<file path="src/rtl/uart_rx_deserializer_pkg.sv">
// UartGlobalPkg: shared types and constants for the UART receive path.
package UartGlobalPkg;

    localparam int unsigned DATA_WIDTH = 8;
    localparam logic        START_BIT  = 1'b0;
    localparam logic        STOP_BIT   = 1'b1;

    typedef enum logic [3:0] {
        DATA_BITS_5 = 4'd5,
        DATA_BITS_6 = 4'd6,
        DATA_BITS_7 = 4'd7,
        DATA_BITS_8 = 4'd8
    } dataTypeEnum;

    typedef enum logic [1:0] {
        STOP_BITS_1 = 2'd1,
        STOP_BITS_2 = 2'd2
    } stopBitEnum;

    typedef enum logic [2:0] {
        IDLE,
        STARTBIT,
        DATA,
        PARITY,
        STOP,
        LINEWAIT
    } UartReceiverStateEnum;

    // Out-of-range data-bit settings fall back to 8 bits.
    function automatic dataTypeEnum decodeDataBits(input logic [3:0] cfg);
        case (cfg)
            4'd5:    return DATA_BITS_5;
            4'd6:    return DATA_BITS_6;
            4'd7:    return DATA_BITS_7;
            default: return DATA_BITS_8;
        endcase
    endfunction

    // Anything other than 2 means a single stop bit.
    function automatic stopBitEnum decodeStopBits(input logic [1:0] cfg);
        return (cfg == 2'd2) ? STOP_BITS_2 : STOP_BITS_1;
    endfunction

endpackage

</file>
<file path="src/rtl/uart_rx_deserializer_bit_timer.sv">
// uart_rx_bit_timer: sampleTick counter within a bit plus bit-position counter.
module uart_rx_bit_timer #(
    parameter int unsigned OVERSAMPLING = 16
) (
    input  logic                            clk,
    input  logic                            reset,
    input  logic                            sampleTick,
    input  logic                            restart,
    input  logic                            nextBit,
    output logic [$clog2(OVERSAMPLING)-1:0] tickCount,
    output logic [3:0]                      bitCount
);

    // Count ticks; restart clears both counters, nextBit moves to the next bit slot.
    always_ff @(posedge clk) begin
        if (!reset) begin
            tickCount <= '0;
            bitCount  <= '0;
        end else if (sampleTick) begin
            if (restart) begin
                tickCount <= '0;
                bitCount  <= '0;
            end else if (nextBit) begin
                tickCount <= '0;
                bitCount  <= bitCount + 4'd1;
            end else begin
                tickCount <= tickCount + 1'b1;
            end
        end
    end

endmodule

</file>
<file path="src/rtl/uart_rx_deserializer.sv">
// uart_rx_deserializer: oversampled UART receiver with handshake output.
// Optional build macro UART_RX_MAJORITY_VOTE_EN: 2-of-3 vote per data/parity/stop bit.
module uart_rx_deserializer #(
    parameter int unsigned DATA_WIDTH   = UartGlobalPkg::DATA_WIDTH,
    parameter int unsigned OVERSAMPLING = 16
) (
    input  logic                  clk,
    input  logic                  reset,
    input  logic                  sampleTick,
    input  logic                  rx,
    input  logic [3:0]            cfgDataBits,
    input  logic                  cfgParityEnable,
    input  logic                  cfgParityOdd,
    input  logic [1:0]            cfgStopBits,
    output logic [DATA_WIDTH-1:0] rxData,
    output logic                  rxValid,
    input  logic                  rxReady,
    output logic                  parityError,
    output logic                  framingError,
    output logic                  breakError,
    output logic                  overrunError,
    output logic                  busy
);
    import UartGlobalPkg::*;

    localparam int unsigned CW = $clog2(OVERSAMPLING);

    logic                  rxMeta, rxSync;
    UartReceiverStateEnum  state, nextState;
    logic [CW-1:0]         tickCount;
    logic [3:0]            bitCount;
    logic                  restart, nextBit, startConfirm, frameDone;
    logic                  halfPoint, samplePoint, bitValue;
    logic                  lastDataBit, lastStopBit, firstStopLow;
    logic [DATA_WIDTH-1:0] shiftReg;
    dataTypeEnum           dataBitsLat;
    stopBitEnum            stopBitsLat;
    logic                  parityEnLat, parityOddLat;
    logic                  parityAcc, allZero, stopZero, firstStopZero;
    int unsigned           alignShift;

    uart_rx_bit_timer #(.OVERSAMPLING(OVERSAMPLING)) u_timer (
        .clk        (clk),
        .reset      (reset),
        .sampleTick (sampleTick),
        .restart    (restart),
        .nextBit    (nextBit),
        .tickCount  (tickCount),
        .bitCount   (bitCount)
    );

    assign halfPoint   = (tickCount == CW'(OVERSAMPLING / 2 - 1));
    assign samplePoint = (tickCount == CW'(OVERSAMPLING - 1));
    assign lastDataBit = (bitCount == dataBitsLat - 4'd1);
    assign lastStopBit = (stopBitsLat == STOP_BITS_2) ? (bitCount == 4'd1) : 1'b1;
    assign alignShift  = DATA_WIDTH - 32'(dataBitsLat);

    // Two-flop synchronizer on the asynchronous serial line (idle high).
    always_ff @(posedge clk) begin
        if (!reset) begin
            rxMeta <= 1'b1;
            rxSync <= 1'b1;
        end else begin
            rxMeta <= rx;
            rxSync <= rxMeta;
        end
    end

`ifdef UART_RX_MAJORITY_VOTE_EN
    logic voteA, voteB;

    // Capture the two early votes ahead of the mid-bit decision point.
    always_ff @(posedge clk) begin
        if (!reset) begin
            voteA <= 1'b1;
            voteB <= 1'b1;
        end else if (sampleTick) begin
            if (tickCount == CW'(OVERSAMPLING - 3)) voteA <= rxSync;
            if (tickCount == CW'(OVERSAMPLING - 2)) voteB <= rxSync;
        end
    end

    assign bitValue = (voteA & voteB) | (voteA & rxSync) | (voteB & rxSync);
`else
    assign bitValue = rxSync;
`endif

    // State register.
    always_ff @(posedge clk) begin
        if (!reset) state <= IDLE;
        else        state <= nextState;
    end

    // Next-state logic; every transition is qualified by sampleTick.
    always_comb begin
        nextState = state;
        if (sampleTick) begin
            case (state)
                IDLE:     if (rxSync == START_BIT) nextState = STARTBIT;
                STARTBIT: if (halfPoint) nextState = (rxSync == START_BIT) ? DATA : IDLE;
                DATA:     if (samplePoint && lastDataBit) nextState = parityEnLat ? PARITY : STOP;
                PARITY:   if (samplePoint) nextState = STOP;
                STOP:     if (samplePoint && lastStopBit)
                              nextState = (bitValue == STOP_BIT) ? IDLE : LINEWAIT;
                LINEWAIT: if (rxSync == STOP_BIT) nextState = IDLE;
                default:  nextState = IDLE;
            endcase
        end
    end

    // Timer control, start confirmation and frame-complete strobes.
    always_comb begin
        restart      = 1'b0;
        nextBit      = 1'b0;
        startConfirm = 1'b0;
        frameDone    = 1'b0;
        busy         = (state != IDLE);
        if (sampleTick) begin
            case (state)
                IDLE, LINEWAIT: restart = 1'b1;
                STARTBIT: if (halfPoint) begin
                    restart      = 1'b1;
                    startConfirm = (rxSync == START_BIT);
                end
                DATA: if (samplePoint) begin
                    restart = lastDataBit;
                    nextBit = !lastDataBit;
                end
                PARITY: if (samplePoint) restart = 1'b1;
                STOP: if (samplePoint) begin
                    restart   = lastStopBit;
                    nextBit   = !lastStopBit;
                    frameDone = lastStopBit;
                end
                default: restart = 1'b1;
            endcase
        end
    end

    // Frame datapath: cfg latch at start confirm, then shift/accumulate per sampled bit.
    always_ff @(posedge clk) begin
        if (!reset) begin
            shiftReg      <= '0;
            dataBitsLat   <= DATA_BITS_8;
            stopBitsLat   <= STOP_BITS_1;
            parityEnLat   <= 1'b0;
            parityOddLat  <= 1'b0;
            parityAcc     <= 1'b0;
            allZero       <= 1'b0;
            stopZero      <= 1'b0;
            firstStopZero <= 1'b0;
        end else if (startConfirm) begin
            shiftReg      <= '0;
            dataBitsLat   <= decodeDataBits(cfgDataBits);
            stopBitsLat   <= decodeStopBits(cfgStopBits);
            parityEnLat   <= cfgParityEnable;
            parityOddLat  <= cfgParityOdd;
            parityAcc     <= 1'b0;
            allZero       <= 1'b1;
            stopZero      <= 1'b0;
            firstStopZero <= 1'b0;
        end else if (sampleTick && samplePoint) begin
            case (state)
                DATA: begin
                    shiftReg  <= {bitValue, shiftReg[DATA_WIDTH-1:1]};
                    parityAcc <= parityAcc ^ bitValue;
                    allZero   <= allZero & ~bitValue;
                end
                PARITY: begin
                    parityAcc <= parityAcc ^ bitValue;
                    allZero   <= allZero & ~bitValue;
                end
                STOP: begin
                    stopZero <= stopZero | ~bitValue;
                    if (bitCount == 4'd0) firstStopZero <= ~bitValue;
                end
                default: ;
            endcase
        end
    end

    // The first stop bit may be the one being sampled right now (single-stop frames).
    assign firstStopLow = (bitCount == 4'd0) ? ~bitValue : firstStopZero;

    // Output register and rxValid/rxReady handshake; a new frame wins over a same-edge handshake.
    always_ff @(posedge clk) begin
        if (!reset) begin
            rxData       <= '0;
            rxValid      <= 1'b0;
            parityError  <= 1'b0;
            framingError <= 1'b0;
            breakError   <= 1'b0;
            overrunError <= 1'b0;
        end else if (frameDone) begin
            // Bits were shifted in at the MSB; realign so bit 0 lands at the LSB.
            rxData       <= shiftReg >> alignShift;
            rxValid      <= 1'b1;
            parityError  <= parityEnLat & (parityAcc != parityOddLat);
            framingError <= stopZero | ~bitValue;
            breakError   <= allZero & firstStopLow;
            overrunError <= rxValid & ~rxReady;
        end else if (rxValid && rxReady) begin
            rxValid <= 1'b0;
        end
    end

endmodule

</file>
<file path="config.mk">
export PLATFORM = ihp-sg13g2
export DESIGN_NAME = uart_rx_deserializer
export DESIGN_NICKNAME = d
export VERILOG_FILES = /design/src/rtl/uart_rx_deserializer_pkg.sv /design/src/rtl/uart_rx_deserializer_bit_timer.sv /design/src/rtl/uart_rx_deserializer.sv
export SDC_FILE = /design/constraint.sdc
export NUM_CORES = 1
export LEC_CHECK = 0
export BUFFER_PORTS_ARGS = -buffer_cell sg13g2_buf_2
export CORE_MARGIN = 35
export CORE_UTILIZATION = 50
export DETAILED_ROUTE_END_ITERATION = 7
export PLACE_DENSITY_LB_ADDON = 0.25
export SYNTH_ARGS = -nofsm -noshare
export SYNTH_HDL_FRONTEND = slang
export SYNTH_SLANG_ARGS = --single-unit
</file>
<file path="constraint.sdc">
create_clock -name clk -period 1.64 [get_ports clk]
set_input_delay 0.328 -clock clk [delete_from_list [all_inputs] [get_ports clk]]
set_output_delay 0.328 -clock clk [all_outputs]
set_load 0.01 [all_outputs]
</file>
* After elaboration in Yosys (flattened, before gate mapping)
Cells that the tools add are included.
** Storage, ports and cells
- Register bits :: 46
- Input bits :: 13
- Logic and storage cells :: 114
** Cells by class
- Add/subtract/negate cells :: 4
- Eq/ne operators :: 21
- Shifts and indexed selects :: 1
- Multiplexer cells :: 38
- Bitwise logic cells :: 9
- Reduce and logical (&&, ||, !) cells :: 21
** Operators with widths (count)
- 8-bit by 32-bit right shift with 8-bit output :: 1
- 3-bit two-way mux :: 8
- 1-bit two-way mux :: 20
- 3-bit one-hot mux with 6 select lines :: 1
- 4-bit by 3-bit equality test with 1-bit output (second input constant) :: 4
- 4-bit two-way mux :: 4
- 2-bit inequality test (second input constant) :: 6
- 4-bit one-hot mux with 3 select lines :: 1
- 2-bit AND reduction :: 5
- 4-bit by 1-bit adder with 4-bit output (second input constant) :: 2
- 2-bit nonzero test :: 4
- 7-bit AND reduction :: 1
- 3-bit by 2-bit equality test with 1-bit output (second input constant) :: 2
- 3-bit equality test (second input constant) :: 2
- 4-bit by 4-bit subtractor with 5-bit output (first input constant) :: 1
- 1-bit bitwise AND :: 4
- 2-bit equality test (second input constant) :: 2
- 4-bit by 1-bit equality test with 1-bit output (second input constant) :: 1
- 4-bit equality test :: 1
- 4-bit equality test (second input constant) :: 1
- 1-bit logical AND :: 4
- 4-bit logical NOT :: 1
- 2-bit two-way mux :: 2
- 1-bit one-hot mux with 4 select lines :: 1
- other kinds (11) :: 15

* Logic depth before layout (Yosys ltp)
Gate-level depths: netlist (run 1).
- Depth after elaboration :: 8
- Depth in mapped cells :: 8
- Mapped depth without buffers :: 6

* Modules after synthesis
From an unflattened synthesis (run 1), not the netlist that was laid out.
** Second synthesis, totals
- Cells, all modules :: 350
- Area, all modules :: 5148.7 sq um
** Modules (own cells, without submodules)
- uart_rx_deserializer :: times used 1, cells each 308, area each 4413.9 sq um, sequential area each 1861.6 sq um
- uart_rx_bit_timer :: times used 1, cells each 42, area each 734.8 sq um, sequential area each 391.9 sq um

* Worst setup path after synthesis (run 1)
OpenSTA, ideal clock, no wires.
- Path type :: input to register
- From :: in sampleTick
- To :: reg parityEnLat
- Library setup time :: 117 ps
- Arrival :: 1167 ps
- Setup slack :: 356 ps
- Cell stages on the path :: 7
- Buffers on the path :: 2
- Cell sequence :: buf_2 inv_1 nor4_1 nand2_1 buf_2 mux2_1 and2_1
** Between the ends
- Longest elaborated chain between the ends :: 1
** Ends and longest elaborated chain
- start: declaration :: line uart_rx_deserializer.sv:9 : input logic sampleTick,
- 1-bit two-way mux :: line uart_rx_deserializer.sv:118 : if (sampleTick) begin
- end signal: assignment :: line uart_rx_deserializer.sv:156 : parityEnLat <= cfgParityEnable;
- end: declaration :: line uart_rx_deserializer.sv:38 : logic parityEnLat, parityOddLat;
Every way passes these cells.
A chain may end at the register's enable or synchronous reset.

* Worst setup path in the final report (run 1)
- From :: reg u_timer.bitCount[2]
- To :: reg u_timer.bitCount[3]
** Between the ends
- Longest elaborated chain between the ends :: 8
- Elaborated cells on any way between the ends :: 18
** Ends and longest elaborated chain
- start: declaration :: line uart_rx_deserializer_bit_timer.sv:11 : output logic [3:0] bitCount
- start signal: assignment :: line uart_rx_deserializer_bit_timer.sv:25 : bitCount <= bitCount + 4'd1;
- 4-bit by 1-bit equality test with 1-bit output :: line uart_rx_deserializer.sv:55 : assign lastStopBit = (stopBitsLat == STOP_BITS_2) ? (bitCount == 4'd1) : 1'b1;
- 1-bit two-way mux :: line uart_rx_deserializer.sv:55
- 1-bit logical NOT :: line uart_rx_deserializer.sv:132 : nextBit = !lastStopBit;
- 1-bit two-way mux :: line uart_rx_deserializer.sv:130 : STOP: if (samplePoint) begin
- 1-bit one-hot mux with 2 select lines :: line uart_rx_deserializer.sv:119 : case (state)
- 1-bit two-way mux :: line uart_rx_deserializer.sv:118
- 2-bit nonzero test (no line)
- 2-bit AND reduction (no line)
Several ways; a longest one is shown, not always the timed one. The select of a mux whose other input is x is not followed.

==> run_results.csv, run 1 <==
group,metric,value,unit
outcome,status,"finished clean",
drt,via_count,2358,
sta,setup_viol,0,
place,place_area,5460,sq um
cts,clockBufferDepth,2,
power_and_ir_drop,power_density,373,nW/um^2
synthesis,synth_area_per_cell,15.4,sq um
drt,dr.pass1.iters,4,
sta,period_needed,1440,ps
floorplan,rows,25,
place,dp_hpwl,6840,um
synthesis,synthCells,318,
sta,final_max_slew_viol_count,0,
synthesis,syn_area,4910,sq um
synthesis,ys.flop_type,"dfrbpq_1",
final_layout,layout.cells.non_filler,407,
synthesis,yosysMostFrequentCell,"dfrbpq_1",
global_route,antenna_found_initial,0,
sta,slew_headroom,87.8,%
worst_setup_path,path_delay_family,"compound AO/OA/AOI/OAI gates",
cts,cts_num_sinks,46,
floorplan,die-area,28600,sq um
worst_setup_path,cp_data_required_time,1730,ps
drt,wl,8570,um
synthesis,yosysSeqAreaShare,45.9,%
power_and_ir_drop,p_leak,251,nW
synthesis,ys_seq_elements,46,
worst_setup_path,cp_common_cell,"a221oi_1",
final_layout,area.growth.synth_to_final,14.3,%
sta,tightest_slew,306,ps
place,place.gp.congestion,0.481,
synthesis,synth_area_leaders,"dfrbpq_1, a21oi_1, nand2_1",
drt,post-route-drc-count,0,
final_layout,drive_above_1_share,10.1,%
worst_setup_path,cp_cell_sequence,"xnor2_1, mux2_1, o21ai_1, a221oi_1, buf_1, a21o_1, a221oi_1",
place,dp.cells,396,
final_layout,diodes,0,
final_layout,fillCellCount,514,
sta,max_freq,693,MHz
global_route,overflow,0,
cts,path_clk_slew,50,ps
cts,holdBufCountCts,0,
floorplan,n_tap_cell,0,
floorplan,start_util,52.5,%
synthesis,synth_top_area_share,45.9,%
worst_setup_path,path_buf_inv,1,
hold_path,hold_path.class,"in -> reg",
final_layout,seqCellArea,2250,sq um
synthesis,synth_top_cells_by_count,"dfrbpq_1, nand2_1, a21oi_1",
global_route,grt_max_degree,9,
sta,drv_fanout,0,
floorplan,core_area,9340,sq um
drt,wire_per_inst,21.1,um
floorplan,die_height,169,um
sta,finalHoldViolCount,0,
final_layout,multi_input_comb_area,2380,sq um
sta,rsz0062_at_grt,"false",
drt,drtIter0Drc,115,
sta,min_period_over_period,87.9,%
sta,skew,5.25,ps
worst_setup_path,critPathLaunchType,"register",
global_route,grtUsageTotal,4.07,%
sta,setup_tns,0,ps
cts,ctsHtreeMaxLevel,3,
floorplan,die_w,169,um
final_layout,finalNetCount,420,
drt,vias_per_cell,5.79,
worst_setup_path,endpoint_kind,"register",
place,port_buffers,26,
cts,cts_tree,"done",
worst_setup_path,critical-path-slowest-cell,"dfrbpq_1",
cts,clock-root-buffer,"buf_4",
worst_setup_path,worstPathMaxFanout,7,
worst_setup_path,crit_type,"reg -> reg",
worst_setup_path,worstPathArrival,1530,ps
power_and_ir_drop,ir_drop,2.47,mV
final_layout,fin_area,5610,sq um
drt,antenna_left,0,
flow_run,maxCapViolations,0,
global_route,grt_pass1_vias,2331,
cts,cts_setup_buffers,0,
floorplan,io_pins,27,
synthesis,synth_largest_area_cell,"dfrbpq_1",
global_route,grt_first_pass_wirelength,13600,um
synthesis,yosys_warnings,1,
synthesis,ys_types,33,
cts,cts_buffers,9,
worst_setup_path,crit_path_max_incr_delay,250,ps
cts,clk_latency,230,ps
[logic make-up (layout without fill, tap and decap cells)]
group	count (synthesis)	in the layout	synth area share, %
compound gates	77	77	15.6
flops	46	46	45.9
buf+inv	32	76	5.44
mux	10	10	4.51
simple gates	142	142	25.4
other cells	1	46	0.148
xor+xnor	10	10	2.96
[worst register-to-register path, delay by kind of cell, from the launching register on]
kind	cells	stage delay [ps]
AOI/OAI and AO/OA	4	560
muxes	1	190
xor gates and xnor gates	1	160
DFF	1	250
buffers and inverters	1	150
[final cells by class]
| class | instances | share of cell area, % |
|---|---|---|
| clock inverters | 2 | 0.194 |
| tie cells | 46 | 5.95 |
| flip-flops and latches | 46 | 40.2 |
| repair buffers | 52 | 7.63 |
| clock buffers | 9 | 2.33 |
| multi-input cells | 239 | 42.5 |
| inverters | 13 | 1.26 |
[through the flow]
step | power [W] | worst slack [ps] | hold slack (ps) | utilization, %
after floorplan | 0.00163 | 356 | 253 | -
final | 0.00209 | 198 | 253 | 60.0
after detailed placement | 0.00167 | 60.0 | 258 | 58.5
after CTS | 0.00210 | 145 | 244 | 60.0
after global routing | 0.00216 | 90.0 | 239 | 60.0
after global placement | 0.00167 | 104 | 255 | 58.5
[flip-flops by register name, summed over array words and instances (netlist names), 2 cells and up]
name and count:
u_timer.bitCount 4, dataBitsLat 4, shiftReg 8, u_timer.tickCount 4, rxData 8, state 3
stopBitsLat 2
[power by group]
| part | switching, W | internal (W) |
|---|---|---|
| logic | 0.0000764 | 0.0000427 |
| registers | 0.0000104 | 0.00152 |
| clock network | 0.000238 | 0.000205 |
[routing by layer]
| layer | wire, um | part of all wire (%) | global-route usage [%] |
|---|---|---|---|
| Metal2 | 4270 | 50 | 9.38 |
| Metal3 | 4110 | 48 | 7.10 |
| Metal4 | 192 | 2.2 | 0 |
| Metal5 | 0 | 0 | 0 |
[path summary, 6_finish.rpt]
kind | from | endpoint | slack, ps | cells after the start
max | u_timer.bitCount[2]$_SDFFE_PN0P_ | u_timer.bitCount[3]$_SDFFE_PN0P_ | 200 | 7
min | rx | rxMeta$_SDFF_PN1_ | 250 | 2
max reg2reg | u_timer.bitCount[2]$_SDFFE_PN0P_ | u_timer.bitCount[3]$_SDFFE_PN0P_ | 200 | 7
min reg2reg | rxMeta$_SDFF_PN1_ | bitValue$_SDFF_PN1_ | 270 | 1
[cell usage in the layout (no fill, tap or decap), types with 7 or more instances in the layout]
cell / netlist / routed
nand2_1: 43 / 43
nand4_1: 7 / 7
and2_1: 12 / 12
buf_4: 5 / 9
a221oi_1: 7 / 7
dfrbpq_1: 46 / 46
nand3_1: 13 / 13
buf_2: 3 / 28
nor2b_1: 12 / 12
nor3_1: 10 / 10
o21ai_1: 25 / 25
mux2_1: 8 / 8
tiehi: 1 / 46
nand2b_1: 9 / 9
a21oi_1: 36 / 36
nor2_1: 20 / 19
buf_1: 10 / 24
inv_1: 13 / 15
[what timing repair did]
item	in CTS	in global routing
setup endpoints to repair	0	1
hold endpoints to repair	0	0
resized for setup	0	1
Power figures use the tool's default switching activity.
==> run 2: changes to the inputs <==
==> constraint.sdc (replaced) <==
create_clock -name clk -period 1.7 [get_ports clk]
set_input_delay 0.34 -clock clk [delete_from_list [all_inputs] [get_ports clk]]
set_output_delay 0.34 -clock clk [all_outputs]
set_load 0.1 [all_outputs]
==> run 2 against run 1 <==
Against the previous run: total power decreased by 2.2%; clock-buffer cell count unchanged; clock power decreased by 2%; highest routed layer is now Metal5; utilization decreased by 0.19 points; final area decreased by 0.32%; worst hold slack improved by 11 ps; sequential power decreased by 3%; cell count decreased by 0.49%; sequential share of layout area increased by 0.13 points; worst setup slack got worse by 2.2 ps; combinational power increased by 14%; non-clock buffer count decreased by 2.
==> run_results.csv, run 2 (same netlist as run 1, synthesis figures left out) <==
group,metric,value,unit
drt,dr.pass1.iters,4,
worst_setup_path,critical-path-slowest-cell,"dfrbpq_1",
drt,vias_per_cell,5.85,
worst_setup_path,crit_type,"reg -> reg",
sta,final_max_slew_viol_count,0,
cts,clk_latency,230,ps
drt,via_count,2369,
sta,rsz0062_at_grt,"false",
sta,drv_fanout,0,
cts,holdBufCountCts,0,
worst_setup_path,worstPathMaxFanout,7,
global_route,overflow,0,
outcome,status,"finished clean",
final_layout,reg_top3,"rxData x8, shiftReg x8",
sta,min_period_over_period,88.5,%
global_route,antenna_found_initial,0,
sta,period_needed,1500,ps
global_route,grt_pass1_vias,2390,
cts,path_clk_slew,50,ps
worst_setup_path,cp_common_cell,"a221oi_1",
place,port_buffers,26,
drt,post-route-drc-count,0,
worst_setup_path,critPathLaunchType,"register",
worst_setup_path,endpoint_kind,"register",
sta,tightest_slew,325,ps
power_and_ir_drop,p_leak,253,nW
floorplan,die_w,169,um
cts,cts_setup_buffers,0,
sta,setup_tns,0,ps
place,place.gp.congestion,0.473,
final_layout,layout_common_cells,"dfrbpq_1, tiehi, nand2_1, a21oi_1, buf_2",
cts,cts_num_sinks,46,
global_route,grt_first_pass_wirelength,14500,um
cts,clock-root-buffer,"buf_4",
worst_setup_path,path_buf_inv,1,
final_layout,fillCellCount,521,
drt,wl,9090,um
cts,clockBufferDepth,2,
floorplan,die_height,169,um
final_layout,seqCellArea,2250,sq um
final_layout,drive_above_1_share,9.88,%
drt,antenna_left,0,
power_and_ir_drop,power_density,366,nW/um^2
hold_path,hold_path.class,"reg -> reg",
global_route,grt_max_degree,9,
worst_setup_path,path_delay_family,"compound AO/OA/AOI/OAI gates",
sta,slew_headroom,87.1,%
final_layout,multi_input_comb_area,2380,sq um
final_layout,diodes,0,
floorplan,start_util,52.5,%
floorplan,die-area,28600,sq um
sta,skew,5.64,ps
sta,finalHoldViolCount,0,
global_route,grtUsageTotal,4.37,%
cts,cts_buffers,9,
place,place_ws,231,ps
drt,wire_per_inst,22.4,um
final_layout,area.growth.synth_to_final,14.0,%
final_layout,finalNetCount,418,
floorplan,io_pins,27,
floorplan,n_tap_cell,0,
sta,max_freq,665,MHz
worst_setup_path,cp_data_required_time,1780,ps
worst_setup_path,worstPathArrival,1580,ps
place,dp_hpwl,7130,um
drt,drtIter0Drc,136,
cts,cts_resized,0,
worst_setup_path,crit_path_max_incr_delay,250,ps
worst_setup_path,cp_cell_sequence,"xnor2_1, mux2_1, o21ai_1, a221oi_1, buf_1, a21o_1, a221oi_1",
cts,cts_tree,"done",
cts,ctsHtreeMaxLevel,3,
sta,worst_slack,196,ps
floorplan,core_area,9340,sq um
flow_run,maxCapViolations,0,
sta,setup_viol,0,
floorplan,rows,25,
power_and_ir_drop,ir_drop,5.36,mV
==> run 2: changes by cell type in the layout (fill, tap and decap cells not counted), sizes merged <==
cell  before  now
buf       61   59
==> run 2: routing by layer <==
layer,wire length [um],part of all wire (%),vias up,GRT usage (%)
Metal4,293,3.2,3,0
Metal1,-,-,1270,-
Metal2,4460,49,1058,10.4
Metal5,21,0.23,-,0
Metal3,4310,47,38,7.38
==> run 2: worst paths after layout <==
kind / endpoint / cells past startpoint / slack [ps] / from
max: u_timer.bitCount[1]$_SDFFE_PN0P_ / 7 / 200 / u_timer.bitCount[2]$_SDFFE_PN0P_
min: bitValue$_SDFF_PN1_ / 1 / 260 / rxMeta$_SDFF_PN1_
max reg2reg: u_timer.bitCount[1]$_SDFFE_PN0P_ / 7 / 200 / u_timer.bitCount[2]$_SDFFE_PN0P_
min reg2reg: bitValue$_SDFF_PN1_ / 1 / 260 / rxMeta$_SDFF_PN1_
==> run 2: area by class of cell <==
cell class                 count  share of cell area (%)
tie                           46                    5.97
timing repair buffer          50                    7.40
clock buffer                   9                    2.34
sequential                    46                    40.3
inverter                      13                    1.27
clock inverter                 2                   0.195
multi-input combinational    239                    42.5
==> run 2: report_power, final <==
group          total (W)  internal [W]  switching, W
Clock           0.000433      0.000198      0.000234
Combinational   0.000136     0.0000412     0.0000948
Sequential       0.00148       0.00146     0.0000121
Total            0.00205       0.00170      0.000341
==> run 2: metrics by stage <==
step,hold WS [ps],utilization (%),std cells,total power (W),area (sq um)
after detailed placement,257,58.3,394,0.00163,5450
after CTS,257,59.8,405,0.00206,5590
after global placement,253,58.3,394,0.00163,5450
after floorplan,253,-,363,0.00160,5230
final,264,59.8,405,0.00205,5590
after global routing,255,59.8,405,0.00211,5590
==> run 3: changes to the inputs <==
--- a/config.mk
+++ b/config.mk
@@ -7,7 +7,7 @@
 export LEC_CHECK = 0
 export BUFFER_PORTS_ARGS = -buffer_cell sg13g2_buf_2
 export CORE_MARGIN = 35
-export CORE_UTILIZATION = 50
+export CORE_UTILIZATION = 45
 export DETAILED_ROUTE_END_ITERATION = 7
 export PLACE_DENSITY_LB_ADDON = 0.25
 export SYNTH_ARGS = -nofsm -noshare
==> run 3 against run 2 <==
Against the previous run: first-iteration DRC count is 26% lower; sequential cell count stayed put; clock skew is 1.9 ps lower; non-clock buffer count stayed put; combinational power is 4% higher; final area is 0.68% higher; clock power hardly changed; clock-buffer cell count stayed put; routed wire length is 1.9% lower; cell count stayed put; total power is 0.22% higher; largest cell class unchanged; largest power group unchanged.
==> run_results.csv, run 3 (same netlist as run 1, synthesis figures left out) <==
group,metric,value,unit
final_layout,finalNetCount,418,
cts,holdBufCountCts,0,
power_and_ir_drop,ir_drop,4.59,mV
worst_setup_path,worstPathArrival,1560,ps
power_and_ir_drop,p_total,0.00205,W
drt,via_count,2344,
power_and_ir_drop,pwr-share-comb,6.9,%
drt,dr.pass1.iters,4,
flow_run,maxCapViolations,0,
worst_setup_path,rrSetupSlack,210,ps
drt,drtIter0Drc,100,
power_and_ir_drop,power_frac_clock,21.0,%
sta,min_period_over_period,87.4,%
drt,antenna_left,0,
cts,cts_tree,"done",
outcome,status,"finished clean",
cts,clk_latency,220,ps
sta,worst_slack,214,ps
worst_setup_path,reg2reg_depth,7,
final_layout,layout_common_cells,"dfrbpq_1, tiehi, nand2_1, a21oi_1, buf_2",
global_route,grtUsageTotal,4.09,%
place,dp_hpwl,7100,um
cts,cts_num_sinks,46,
cts,ctsHtreeMaxLevel,3,
drt,routed.top_layer,"Metal4",
worst_setup_path,endpoint_kind,"register",
worst_setup_path,crit_type,"reg -> reg",
worst_setup_path,r2r-start,"u_timer.bitCount[2]$_SDFFE_PN0P_",
worst_setup_path,critPathLaunchType,"register",
worst_setup_path,crit_path_max_incr_delay,260,ps
sta,slew_headroom,87.1,%
drt,wl,8910,um
power_and_ir_drop,power_switching,0.000343,W
sta,drv_fanout,0,
final_layout,fillCellCount,593,
global_route,antenna_found_initial,0,
hold_path,hold_path.class,"reg -> reg",
sta,setup_tns,0,ps
hold_path,worst_hold_path.num_cells,1,
final_layout,area.growth.synth_to_final,14.8,%
final_layout,reg_top3,"rxData x8, shiftReg x8",
worst_setup_path,critical-path-slowest-cell,"dfrbpq_1",
place,place_ws,85.6,ps
sta,rsz0062_at_grt,"false",
floorplan,rows,26,
global_route,grt_max_degree,9,
floorplan,die_height,174,um
floorplan,die-area,30400,sq um
floorplan,io_pins,27,
sta,setup_viol,0,
hold_path,hp-start,"rxMeta$_SDFF_PN1_",
hold_path,hold_end,"bitValue$_SDFF_PN1_",
worst_setup_path,cp_common_cell,"a221oi_1",
sta,skew,3.73,ps
power_and_ir_drop,power_density,364,nW/um^2
drt,wl_metal2,4320,um
sta,finalHoldViolCount,0,
global_route,grt_pass1_vias,2490,
floorplan,die_w,174,um
place,port_buffers,26,
worst_setup_path,worstPathMaxFanout,7,
drt,wire_per_inst,22.0,um
power_and_ir_drop,swShare,16.7,%
final_layout,diodes,0,
power_and_ir_drop,internal_power,0.00171,W
drt,wl_metal3,4330,um
global_route,grt_first_pass_wirelength,14900,um
place,place.gp.congestion,0.508,
worst_setup_path,cp_data_required_time,1780,ps
sta,period_needed,1490,ps
drt,post-route-drc-count,0,
sta,final_max_slew_viol_count,0,
cts,path_clk_slew,50,ps
drt,routed-wl-metal4,264,um
power_and_ir_drop,p_leak,307,nW
drt,vias_per_cell,5.79,
sta,max_freq,673,MHz
sta,tightest_slew,322,ps
cts,cts_buffers,9,
power_and_ir_drop,p_seq_share,72.1,%
worst_setup_path,cp_cell_sequence,"xnor2_1, mux2_1, o21ai_1, a221oi_1, buf_2, a21o_1, a221oi_1",
final_layout,drive_above_1_share,10.9,%
cts,clockBufferDepth,2,
cts,clock-root-buffer,"buf_4",
floorplan,core_area,10200,sq um
floorplan,n_tap_cell,0,
floorplan,start_util,47.9,%
global_route,overflow,0,
worst_setup_path,rr_endpoint,"u_timer.bitCount[1]$_SDFFE_PN0P_",
==> run 3: worst max path at each step <==
| stage | from | endpoint | slack [ps] | depth (start not counted) |
|---|---|---|---|---|
| after detailed placement | dataBitsLat[2]$_SDFFE_PN0P_ | u_timer.bitCount[1]$_SDFFE_PN0P_ | 90 | 7 |
| after floorplan | sampleTick | parityEnLat$_SDFFE_PN0P_ | 400 | 7 |
| final | u_timer.bitCount[2]$_SDFFE_PN0P_ | u_timer.bitCount[1]$_SDFFE_PN0P_ | 210 | 7 |
| after global routing | u_timer.tickCount[0]$_SDFFE_PN0P_ | rxData[6]$_SDFFE_PN0P_ | 100 | 6 |
| after CTS | dataBitsLat[2]$_SDFFE_PN0P_ | u_timer.bitCount[1]$_SDFFE_PN0P_ | 70 | 7 |
| after global placement | dataBitsLat[2]$_SDFFE_PN0P_ | u_timer.bitCount[3]$_SDFFE_PN0P_ | 150 | 7 |
==> run 3: metrics by stage <==
stage	hold WS (ps)	util, %	instances	cell area (sq um)
2_1_floorplan	253	-	363	5230
4_1_cts	256	54.9	404	5620
5_1_grt	253	55.0	405	5630
6_report	263	55.0	405	5630
3_5_place_dp	259	53.5	393	5480
3_3_place_gp	255	53.5	393	5480
==> run 3: cell type report <==
class	instances	area, sq um	share of cell area (%)
clock buffers	9	131	2.32
clock inverters	2	10.9	0.193
inverters	13	70.8	1.26
multi-input cells	239	2380	42.3
flip-flops and latches	46	2250	40.0
tie cells	46	334	5.93
repair buffers	50	448	7.96
==> run 3: layer usage <==
metal | vias up | GRT usage, %
Metal3 | 36 | 7.17
Metal2 | 1039 | 9.36
Metal5 | - | 0
Metal4 | 0 | 0
Metal1 | 1269 | -
==> run 3: critical path, delay by kind of cell, from the launching register on <==
| kind | cells | cell delay [ps] |
|---|---|---|
| muxes | 1 | 190 |
| buffers and inverters | 1 | 140 |
| DFF | 1 | 260 |
| xor gates and xnor gates | 1 | 150 |
| AOI/OAI and AO/OA | 4 | 620 |
==> run 3: repair_timing <==
action | CTS | global route
resized for setup | 0 | 1
setup buffers | 0 | 1
endpoints found under the setup margin | 0 | 8
==> run 3: power groups by stage <==
stage | Combinational (W) | Clock (W) | Sequential (W)
global route | 0.000155 | 0.000490 | 0.00148
CTS | 0.000140 | 0.000447 | 0.00148
detailed placement | 0.000140 | 0 | 0.00150
finish | 0.000142 | 0.000430 | 0.00148
floorplan | 0.000105 | 0 | 0.00149
global placement | 0.000138 | 0 | 0.00150
